===== src/rtl/mux8_rr_arbiter.sv =====
// Round-robin arbiter and sequencer for the shared 8-to-1 mux datapath.
// One requester at a time is granted; its lane is presented on a
// valid/ready output handshake. Completion or abort re-arbitrates on the
// same edge so back-to-back transfers carry no bubble cycle.
module mux8_rr_arbiter #(
  parameter int DATA_W = 1
) (
  input  logic                clk,
  input  logic                rst,
  input  logic [7:0]          req,
  input  logic [8*DATA_W-1:0] in_data,
  input  logic                out_ready,
  output logic [7:0]          gnt,
  output logic [2:0]          sel,
  output logic                out_valid,
  output logic [DATA_W-1:0]   out_data,
  output logic                busy
);

  typedef enum logic {IDLE, GRANT} state_t;

  state_t            state;
  logic [2:0]        ptr;
  logic [7:0]        cand;
  logic [2:0]        base;
  logic [2:0]        idx;
  logic [2:0]        winner;
  logic              found;
  logic              rel;
  logic [DATA_W-1:0] lanes [8];

  // Next-winner search: while a grant is held, the current holder is masked
  // out and the search starts just past it, which is exactly the pointer
  // value the releasing edge will store.
  always_comb begin
    cand   = req;
    base   = ptr;
    if (state == GRANT) begin
      cand[sel] = 1'b0;
      base      = sel + 3'd1;
    end
    idx    = '0;
    winner = '0;
    found  = 1'b0;
    for (int unsigned k = 0; k < 8; k++) begin
      idx = base + 3'(k);
      if (!found && cand[idx]) begin
        winner = idx;
        found  = 1'b1;
      end
    end
  end

  // Grant is released on completion (ready with request held) or abort (request dropped).
  always_comb begin
    rel = (state == GRANT) && (!req[sel] || out_ready);
  end

  // Arbitration state machine: grant, pointer and select registers.
  always_ff @(posedge clk or posedge rst) begin
    if (rst) begin
      state <= IDLE;
      ptr   <= '0;
      sel   <= '0;
      gnt   <= '0;
    end else begin
      case (state)
        IDLE: begin
          if (found) begin
            sel   <= winner;
            gnt   <= 8'd1 << winner;
            state <= GRANT;
          end
        end
        GRANT: begin
          if (rel) begin
            ptr <= sel + 3'd1;
            if (found) begin
              sel <= winner;
              gnt <= 8'd1 << winner;
            end else begin
              gnt   <= '0;
              state <= IDLE;
            end
          end
        end
      endcase
    end
  end

  // Split the packed input into lanes for the select mux.
  always_comb begin
    for (int unsigned i = 0; i < 8; i++) begin
      lanes[i] = in_data[i*DATA_W +: DATA_W];
    end
  end

  assign out_data  = lanes[sel];
  assign out_valid = (state == GRANT);
  assign busy      = out_valid;

endmodule


===== config.mk =====
export PLATFORM = ihp-sg13g2
export DESIGN_NAME = mux8_rr_arbiter
export DESIGN_NICKNAME = d
export VERILOG_FILES = /design/src/rtl/mux8_rr_arbiter.sv
export SDC_FILE = /design/constraint.sdc
export NUM_CORES = 1
export LEC_CHECK = 0
export ABC_AREA = 0
export ABC_CLOCK_PERIOD_IN_PS = 4000
export BUFFER_PORTS_ARGS = -buffer_cell sg13g2_buf_2
export CORE_ASPECT_RATIO = 1.5
export CORE_MARGIN = 20
export CORE_UTILIZATION = 29
export DETAILED_ROUTE_END_ITERATION = 8
export PLACE_DENSITY_LB_ADDON = 0.08
export RECOVER_POWER = 50
export SYNTH_ARGS = -nofsm -noshare
export SYNTH_HDL_FRONTEND = slang
export SYNTH_SLANG_ARGS = --single-unit

===== constraint.sdc =====
create_clock -name clk -period 4 [get_ports clk]
set_input_delay 0.2 -clock clk [delete_from_list [all_inputs] [get_ports clk]]
set_output_delay 0.2 -clock clk [all_outputs]
set_load 0.02 [all_outputs]

# Word level (Yosys, flattened, before mapping)
# Index checks and enable logic that the tools add are counted.
dict set report word_totals {
  reg_bits 15
  inputBits 19
  output_inout_bits 14
  word_cells 101
}
dict set report op_classes {
  reduce_logical 20
  eq_ne 2
  n_bitwise 4
  mux 51
  shift 1
  magnitude_cmp 11
  add_sub_neg 8
}
# cell n
set op_table {}
lappend op_table {{less-than comparator 3 x 4 -> 1 bit (second input constant)} 9}
lappend op_table {{two-way mux 3 bit} 11}
lappend op_table {{two-way mux 8 bit} 4}
lappend op_table {{binary-select mux 1 bit (select 3 bit)} 10}
lappend op_table {{two-way mux 1 bit} 22}
lappend op_table {{one-hot mux 8 bit (2 select lines)} 1}
lappend op_table {{adder 3 bit (second input constant)} 4}
lappend op_table {{logical AND 1 bit} 9}
lappend op_table {{AND 8 bit} 1}
lappend op_table {{logical NOT 1 bit} 8}
lappend op_table {{inverter 8 bit} 1}
lappend op_table {{left shift 1 x 3 -> 8 bit (first input constant)} 1}
lappend op_table {{adder 3 x 1 -> 3 bit (second input constant)} 2}
lappend op_table {{adder 3 x 2 -> 3 bit (second input constant)} 2}
lappend op_table {{one-hot mux 3 bit (2 select lines)} 1}
lappend op_table {{greater-or-equal comparator 4 bit (second input constant)} 1}
lappend op_table {{inverter 3 -> 4 bit} 1}
lappend op_table {{AND reduction 2 bit} 2}
lappend op_table {{demux 1 bit (select 3 bit)} 1}
lappend op_table {{greater-or-equal comparator 3 x 1 -> 1 bit (second input constant)} 1}
lappend op_table {{!= test 2 x 1 -> 1 bit (second input constant)} 1}
lappend op_table {{!= test 2 bit (second input constant)} 1}
lappend op_table {{one-hot mux 1 bit (2 select lines)} 1}
lappend op_table {{logical OR 1 bit} 1}
lappend op_table {{inverter 1 bit} 1}

# Depth between registers and ports, before layout
# Gate-level depths: netlist (run 1).
dict set report depth {
  word_depth 35
  ltp_mapped 12
}

# Worst setup path before layout (run 1)
# OpenSTA, ideal clock, no wires.
dict set report synth_timing {
  path_kind {flip-flop to flip-flop}
  startpoint {register sel[0]}
  endpoint {register sel[1]}
  setup_time_ns 0.122
  path_buffers 2
  required_ns 3.878
  slack_ns 1.997
  path_stages_with_launch 13
  arrival_time_ns 1.881
  path_cell_list {dfrbpq_1 > buf_16 > and2_1 > mux2_2 > and2_1 > buf_8 > nor4_2 > or3_2 > nor4_1 > nor4_2 > nand2_1 > mux4_1 > mux2_1}
}
dict set report synth_between {
  elab_chain_len 34
  elab_cells_between_ends 72
}
# item line
set synth_lines {}
lappend synth_lines {{from (decl)} 14} ;# output logic [2:0] sel,
lappend synth_lines {{from (signal assigned)} 70} ;# sel <= winner;
lappend synth_lines {{from (signal assigned)} 79} ;# sel <= winner;
lappend synth_lines {{less-than comparator 3 x 4 -> 1 bit (implied by the code) / greater-or-equal comparator 3 x 1 -> 1 bit (equally long branches)} 39} ;# cand[sel] = 1'b0;
lappend synth_lines {{logical AND 1 bit (implied by the code)} 39}
lappend synth_lines {{two-way mux 1 bit (implied by the code)} 39}
lappend synth_lines {{demux 1 bit (select 3 bit)} 39}
lappend synth_lines {{inverter 8 bit (no source line)} -}
lappend synth_lines {{AND 8 bit (no source line)} -}
lappend synth_lines {{two-way mux 8 bit} 38} ;# if (state == GRANT) begin
lappend synth_lines {{binary-select mux 1 bit (select 3 bit)} 47} ;# if (!found && cand[idx]) begin
lappend synth_lines {{(+18 left out)} -}
lappend synth_lines {{logical AND 1 bit} 47}
lappend synth_lines {{two-way mux 1 bit} 47}
lappend synth_lines {{logical NOT 1 bit} 47}
lappend synth_lines {{logical AND 1 bit} 47}
lappend synth_lines {{two-way mux 3 bit / two-way mux 1 bit (equally long branches)} 47}
lappend synth_lines {{two-way mux 3 bit} {69, 78}}
lappend synth_lines {{two-way mux 3 bit} 76} ;# if (rel) begin
lappend synth_lines {{one-hot mux 3 bit (2 select lines)} 67} ;# case (state)
# Parallel ways exist; a longest one is shown, timed or not. The select of a mux whose other input is x is not followed.
# A chain may end at the register's enable or synchronous reset.

# Final worst setup path (run 1)
dict set report layout_timing {
  startpoint {register state, in the netlist busy}
  endpoint {register gnt[4]}
}
dict set report layout_between {
  elab_chain_len 29
  elab_cells_between_ends 65
}
# item line
set layout_lines {}
lappend layout_lines {{from (decl)} 22} ;# state_t state;
lappend layout_lines {{from (signal assigned)} 62} ;# state <= IDLE;
lappend layout_lines {{from (signal assigned)} 72} ;# state <= GRANT;
lappend layout_lines {{from (signal assigned)} 83} ;# state <= IDLE;
lappend layout_lines {{parallel branches: the longest is 29 deep, another holds adder 3 x 1 -> 3 bit} -}
lappend layout_lines {{to (signal assigned)} 71} ;# gnt <= 8'd1 << winner;
lappend layout_lines {{to (signal assigned)} 80} ;# gnt <= 8'd1 << winner;
lappend layout_lines {{to (decl)} 13} ;# output logic [7:0] gnt,
# Parallel ways; which one is timed is not known. The select of a mux whose other input is x is not followed.

==> impl_metrics.yaml, run 1 <==
sta:
  skew_ns: 0.0007238
  tightest_slew_ns: 0.4073
  finalSetupTns_ns: 0
  report.final.slew_viol_count: 0
  finalCritPeriodShare: 0.6651
  final.min_clock_period_ns: 2.660
  setup_viol: 0
  max_slew_margin: 0.8376
  whs_ns: 0.2830
  rsz0062_at_grt: "no"
  final_hold_viol_count: 0
  fmax_mhz: 375.9
  drv_fanout: 0
synth:
  synth_flop_cell: "dfrbpq_1"
  synth_common_cells: "o21ai_1, nor2_1, dfrbpq_1, a221oi_1, nand2b_1"
  yosysTopAreaCellShare: 0.2035
  synth_area_um2: 3611
  ys_seq_elements: 15
  syn_avg_cell_area_um2: 14.27
  netlist_top_cells_area: "dfrbpq_1, mux4_1, o21ai_1, a221oi_1, nor2_1"
  syn-num-nets: 272
  yosysSeqAreaShare: 0.2035
  synth.distinct_cells: 39
  synth_most_common_cell: "o21ai_1"
  ys_warn_count: 1
  syn_inst: 253
  synth_top_cell_by_area: "dfrbpq_1"
die:
  dieArea_um2: 23160
  pin_count: 33
  start_util: 0.3008
  die_x_um: 131.1
  fp-row-count: 35
  core-area_um2: 12000
  nWellTaps: 0
  fp.dieH_um: 176.7
routing:
  ant_nets: 0
  routedWlPerCell_um: 31.96
  drt_iter0_drc: 184
  num_vias: 2129
  drc: 0
  first_pass_iters: 4
  drt-total-wl_um: 9459
  vias_per_cell: 7.193
clocking:
  post_cts_resized: 0
  cts_buffers: 5
  ctsHoldBuffers: 0
  clockBufferDepth: 2
  cts_root_buffer: "buf_4"
  postCtsSetupBuffers: 0
  clock_latency_ns: 0.18
  cts_tree: "built"
  htreeDepth: 2
  numClockSinks: 15
  clk_pin_slew_ns: 0.04
worst_hold_path:
  hold_depth: 3
  worstHoldStart: "out_ready"
  hold_class: "in -> reg"
run:
  cap_viol_max_count: 0
critical_path:
  start_kind: "register"
  cp-end-kind: "register"
  crit_type: "reg -> reg"
  cp_cell_sequence: "buf_1 > buf_1 > nand2b_1 > buf_1 > nand2_2 > buf_1 > a21o_1 > nor2b_1 > mux4_1 > nor2b_1 > a22oi_1 > a22oi_1 > nand3b_1 > o21ai_1"
  r2r-start: "busy"
  slowest_delay_ns: 0.24
  cp_max_fo: 8
  required_ns: 4.05
  arrival_ns: 2.71
  reg2reg_depth: 14
  crit_start: "busy"
  cp_common_cell: "buf_1"
  crit_slowest_cell: "a22oi_1"
final_layout:
  final_nets: 316
  area_delta_synth_final_pct: 8.191
  final_util: 0.3255
  antenna-diode-count: 0
  drive_above_1_share: 0.1486
place:
  place_congestion: 0.4745
  io_buffers: 32
  dp_hpwl_um: 7893
grt:
  grt_pass1_vias: 2085
  grt_max_degree: 9
  antenna_found_initial: 0
  grt_pass1_wl_um: 14790
  grt_overflow: 0
  grt_usage: 0.05749
run_status:
  status: "complete, no violations"
[cells by family after synthesis]
family          after synthesis  share of synthesized area
simple gates                125                     0.3367
buf+inv                      21                    0.06433
compound gates               68                     0.2055
mux                          21                     0.1779
flops                        15                     0.2035
xor+xnor                      3                    0.01206
[layer usage]
metal | global-route usage | up-vias | routed length (µm)
Metal5 | 0 | - | 0
Metal1 | - | 1073 | -
Metal2 | 0.1789 | 996 | 5735
Metal4 | 0.0004107 | 0 | 432
Metal3 | 0.06664 | 60 | 3291
[metrics by stage]
| step | instance area [µm²] | cells | worst slack (ns) |
|---|---|---|---|
| 6_report | 3906 | 296 | 1.340 |
| 3_3_place_gp | 3843 | 290 | 1.366 |
| 4_1_cts | 3921 | 296 | 1.339 |
| 5_1_grt | 3906 | 296 | 1.059 |
| 2_1_floorplan | 3611 | 253 | 1.997 |
| 3_5_place_dp | 3843 | 290 | 1.362 |
[flip-flops by register name (all words and copies together) (netlist names)]
register  cells
gnt           8
ptr           3
sel           3
busy          1
[cell usage in the layout (no fill, tap or decap), drive strengths merged]
cell / n
mux4: 13
xnor2: 3
or3: 2
or4: 2
and3: 3
a22oi: 8
nor2b: 13
mux2: 8
and2: 8
buf: 55
dfrbpq: 15
nand3b: 5
o21ai: 24
nand4: 2
nand3: 10
inv: 9
a21oi: 14
nor3: 8
a221oi: 14
nand2b: 15
nor4: 12
nor2: 23
or2: 6
and4: 1
a21o: 8
nand2: 15
[critical path: cells and delay by family (launching register included)]
| kind | cells | cell delay [ns] |
|---|---|---|
| flops | 1 | 0.21 |
| buf+inv | 4 | 0.68 |
| simple gates | 5 | 0.70 |
| compound gates | 4 | 0.75 |
| mux | 1 | 0.20 |
[path summary, 6_finish.rpt]
path                       endpoint  slack (ns)
setup / recovery             gnt[4]        1.34
hold / removal                 busy        0.28
setup reg to reg             gnt[4]        1.34
hold reg to reg              gnt[5]        0.29
max in group asynchronous    gnt[2]        3.33
min in group asynchronous    ptr[0]        0.39
[layout make-up]
type | count | area [µm²]
Multi-Input combinational cell | 217 | 2644
Fill cell | 837 | 8096
Clock inverter | 1 | 5.443
Inverter | 8 | 43.55
Timing Repair Buffer | 50 | 406.4
Clock buffer | 5 | 72.58
Sequential cell | 15 | 734.8
Power of run 1 is not shown: default switching activity piles up to over one toggle a cycle in this logic, so the estimate is an artifact.
==> run 2: changes to the inputs <==
Settings changed: ABC_CLOCK_PERIOD_IN_PS 4000 to 2400.
Clock period 4 ns to 2.4 ns, I/O delays scaled along.
==> impl_metrics.yaml, run 2 (synthesis gave the netlist of run 1 again) <==
sta:
  report.final.slew_viol_count: 0
  final.min_clock_period_ns: 2.229
  fmax_mhz: 448.6
  setup_slack_ns: 0.1709
  rsz0062_at_grt: "yes"
  finalCritPeriodShare: 0.9288
  drv_fanout: 0
  final_hold_viol_count: 0
  max_slew_margin: 0.8877
  skew_ns: 0.004227
  whs_ns: 0.2223
  tightest_slew_ns: 0.2817
  setup_viol: 0
critical_path:
  start_kind: "register"
  crit_type: "reg -> reg"
  reg2reg_slack_ns: 0.17
  cp_max_fo: 8
  crit_start: "busy"
  reg2reg_to: "sel[1]"
  arrival_ns: 2.29
  reg2reg_depth: 12
  required_ns: 2.46
  cp-end-kind: "register"
  r2r-start: "busy"
run_status:
  status: "complete, no violations"
routing:
  ant_nets: 0
  vias_per_cell: 6.785
  num_vias: 2178
  drt-total-wl_um: 9722
  routedWlPerCell_um: 30.29
  first_pass_iters: 4
  drt_iter0_drc: 130
  drc: 0
die:
  fp.dieH_um: 176.7
  dieArea_um2: 23160
  nWellTaps: 0
  pin_count: 33
  start_util: 0.3008
  core-area_um2: 12000
  fp-row-count: 35
  die_x_um: 131.1
place:
  dpl_cell_area_um2: 3950
  dp_hpwl_um: 8120
  io_buffers: 32
  dp_slack_ns: 0.07719
  place_congestion: 0.4668
grt:
  grt_overflow: 0
  grt_max_degree: 9
  grt_pass1_wl_um: 14980
  grt_pass1_vias: 2142
  antenna_found_initial: 0
  grt_usage: 0.05836
clocking:
  clk_pin_slew_ns: 0.04
  htreeDepth: 2
  cts_buffers: 5
  clock_latency_ns: 0.18
  cts_tree: "built"
  clockBufferDepth: 2
  cts_root_buffer: "buf_4"
  numClockSinks: 15
  ctsHoldBuffers: 0
final_layout:
  area_delta_synth_final_pct: 14.42
  final_area_um2: 4131
  regMostFlops: "gnt"
  drive_above_1_share: 0.1776
  final_nets: 341
  antenna-diode-count: 0
  final_cell_mix: "buf_1, buf_2, o21ai_1, nor2_1, dfrbpq_1"
  largestRegisters: "gnt x8, ptr x3, sel x3"
  final_common_cell: "buf_1"
  final_util: 0.3442
  largest_register_ffs: 8
run:
  cap_viol_max_count: 0
worst_hold_path:
  hold_depth: 3
  hold_class: "in -> reg"
  worstHoldStart: "out_ready"
  hold_path_end: "busy"
-- run 2: cell types whose count changed in the layout (fill, tap and decap cells not counted), sizes merged --
cell	previous run	this run
buf	55	80
-- run 2: critical path: stages (launching register included) --
cell and delay (ns):
dfrbpq_1 0.24, buf_2 0.15, nand2b_2 0.10, buf_1 0.14
nand3_1 0.11, nand4_1 0.17, mux4_1 0.30, nor3_1 0.16
and2_1 0.14, and2_1 0.12, nand2b_1 0.08, mux4_1 0.25
mux2_1 0.13
-- run 2: routing by layer --
metal | up-vias | routed length, µm | GRT usage
Metal1 | 1122 | - | -
Metal2 | 1003 | 6097 | 0.1762
Metal3 | 47 | 3456 | 0.07194
Metal5 | - | 17 | 0
Metal4 | 6 | 150 | 0
-- run 2: what timing repair did --
action                                  4_1_cts  5_1_grt
endpoints found under the setup margin        0       10
setup buffers                                 0       11
gates resized for setup                       0        6
hold endpoints to repair                      0        0
-- run 2: area by class of cell --
cell class              count  area, µm²
fillers                   840       7871
multi-input cells         217       2669
flip-flops and latches     15      734.8
repair buffers             75      606.0
clock buffers               5      72.58
inverters                   8      43.55
clock inverters             1      5.443
-- run 2: stage by stage --
| stage | setup TNS [ns] | instances |
|---|---|---|
| finish | 0 | 321 |
| global route | -0.07654 | 321 |
| CTS | 0 | 310 |
| detailed placement | 0 | 304 |
| global placement | 0 | 304 |
| floorplan | 0 | 253 |
-- run 2: worst max path at each step --
stage               depth (start not counted)      to  slack, ns
floorplan                                  12  sel[1]       0.40
global placement                           11  gnt[4]       0.09
detailed placement                         11  gnt[4]       0.08
CTS                                        12  gnt[5]       0.06
global route                               13  gnt[1]      -0.02
finish                                     12  sel[1]       0.17
Power of run 2 is left out for the same reason.
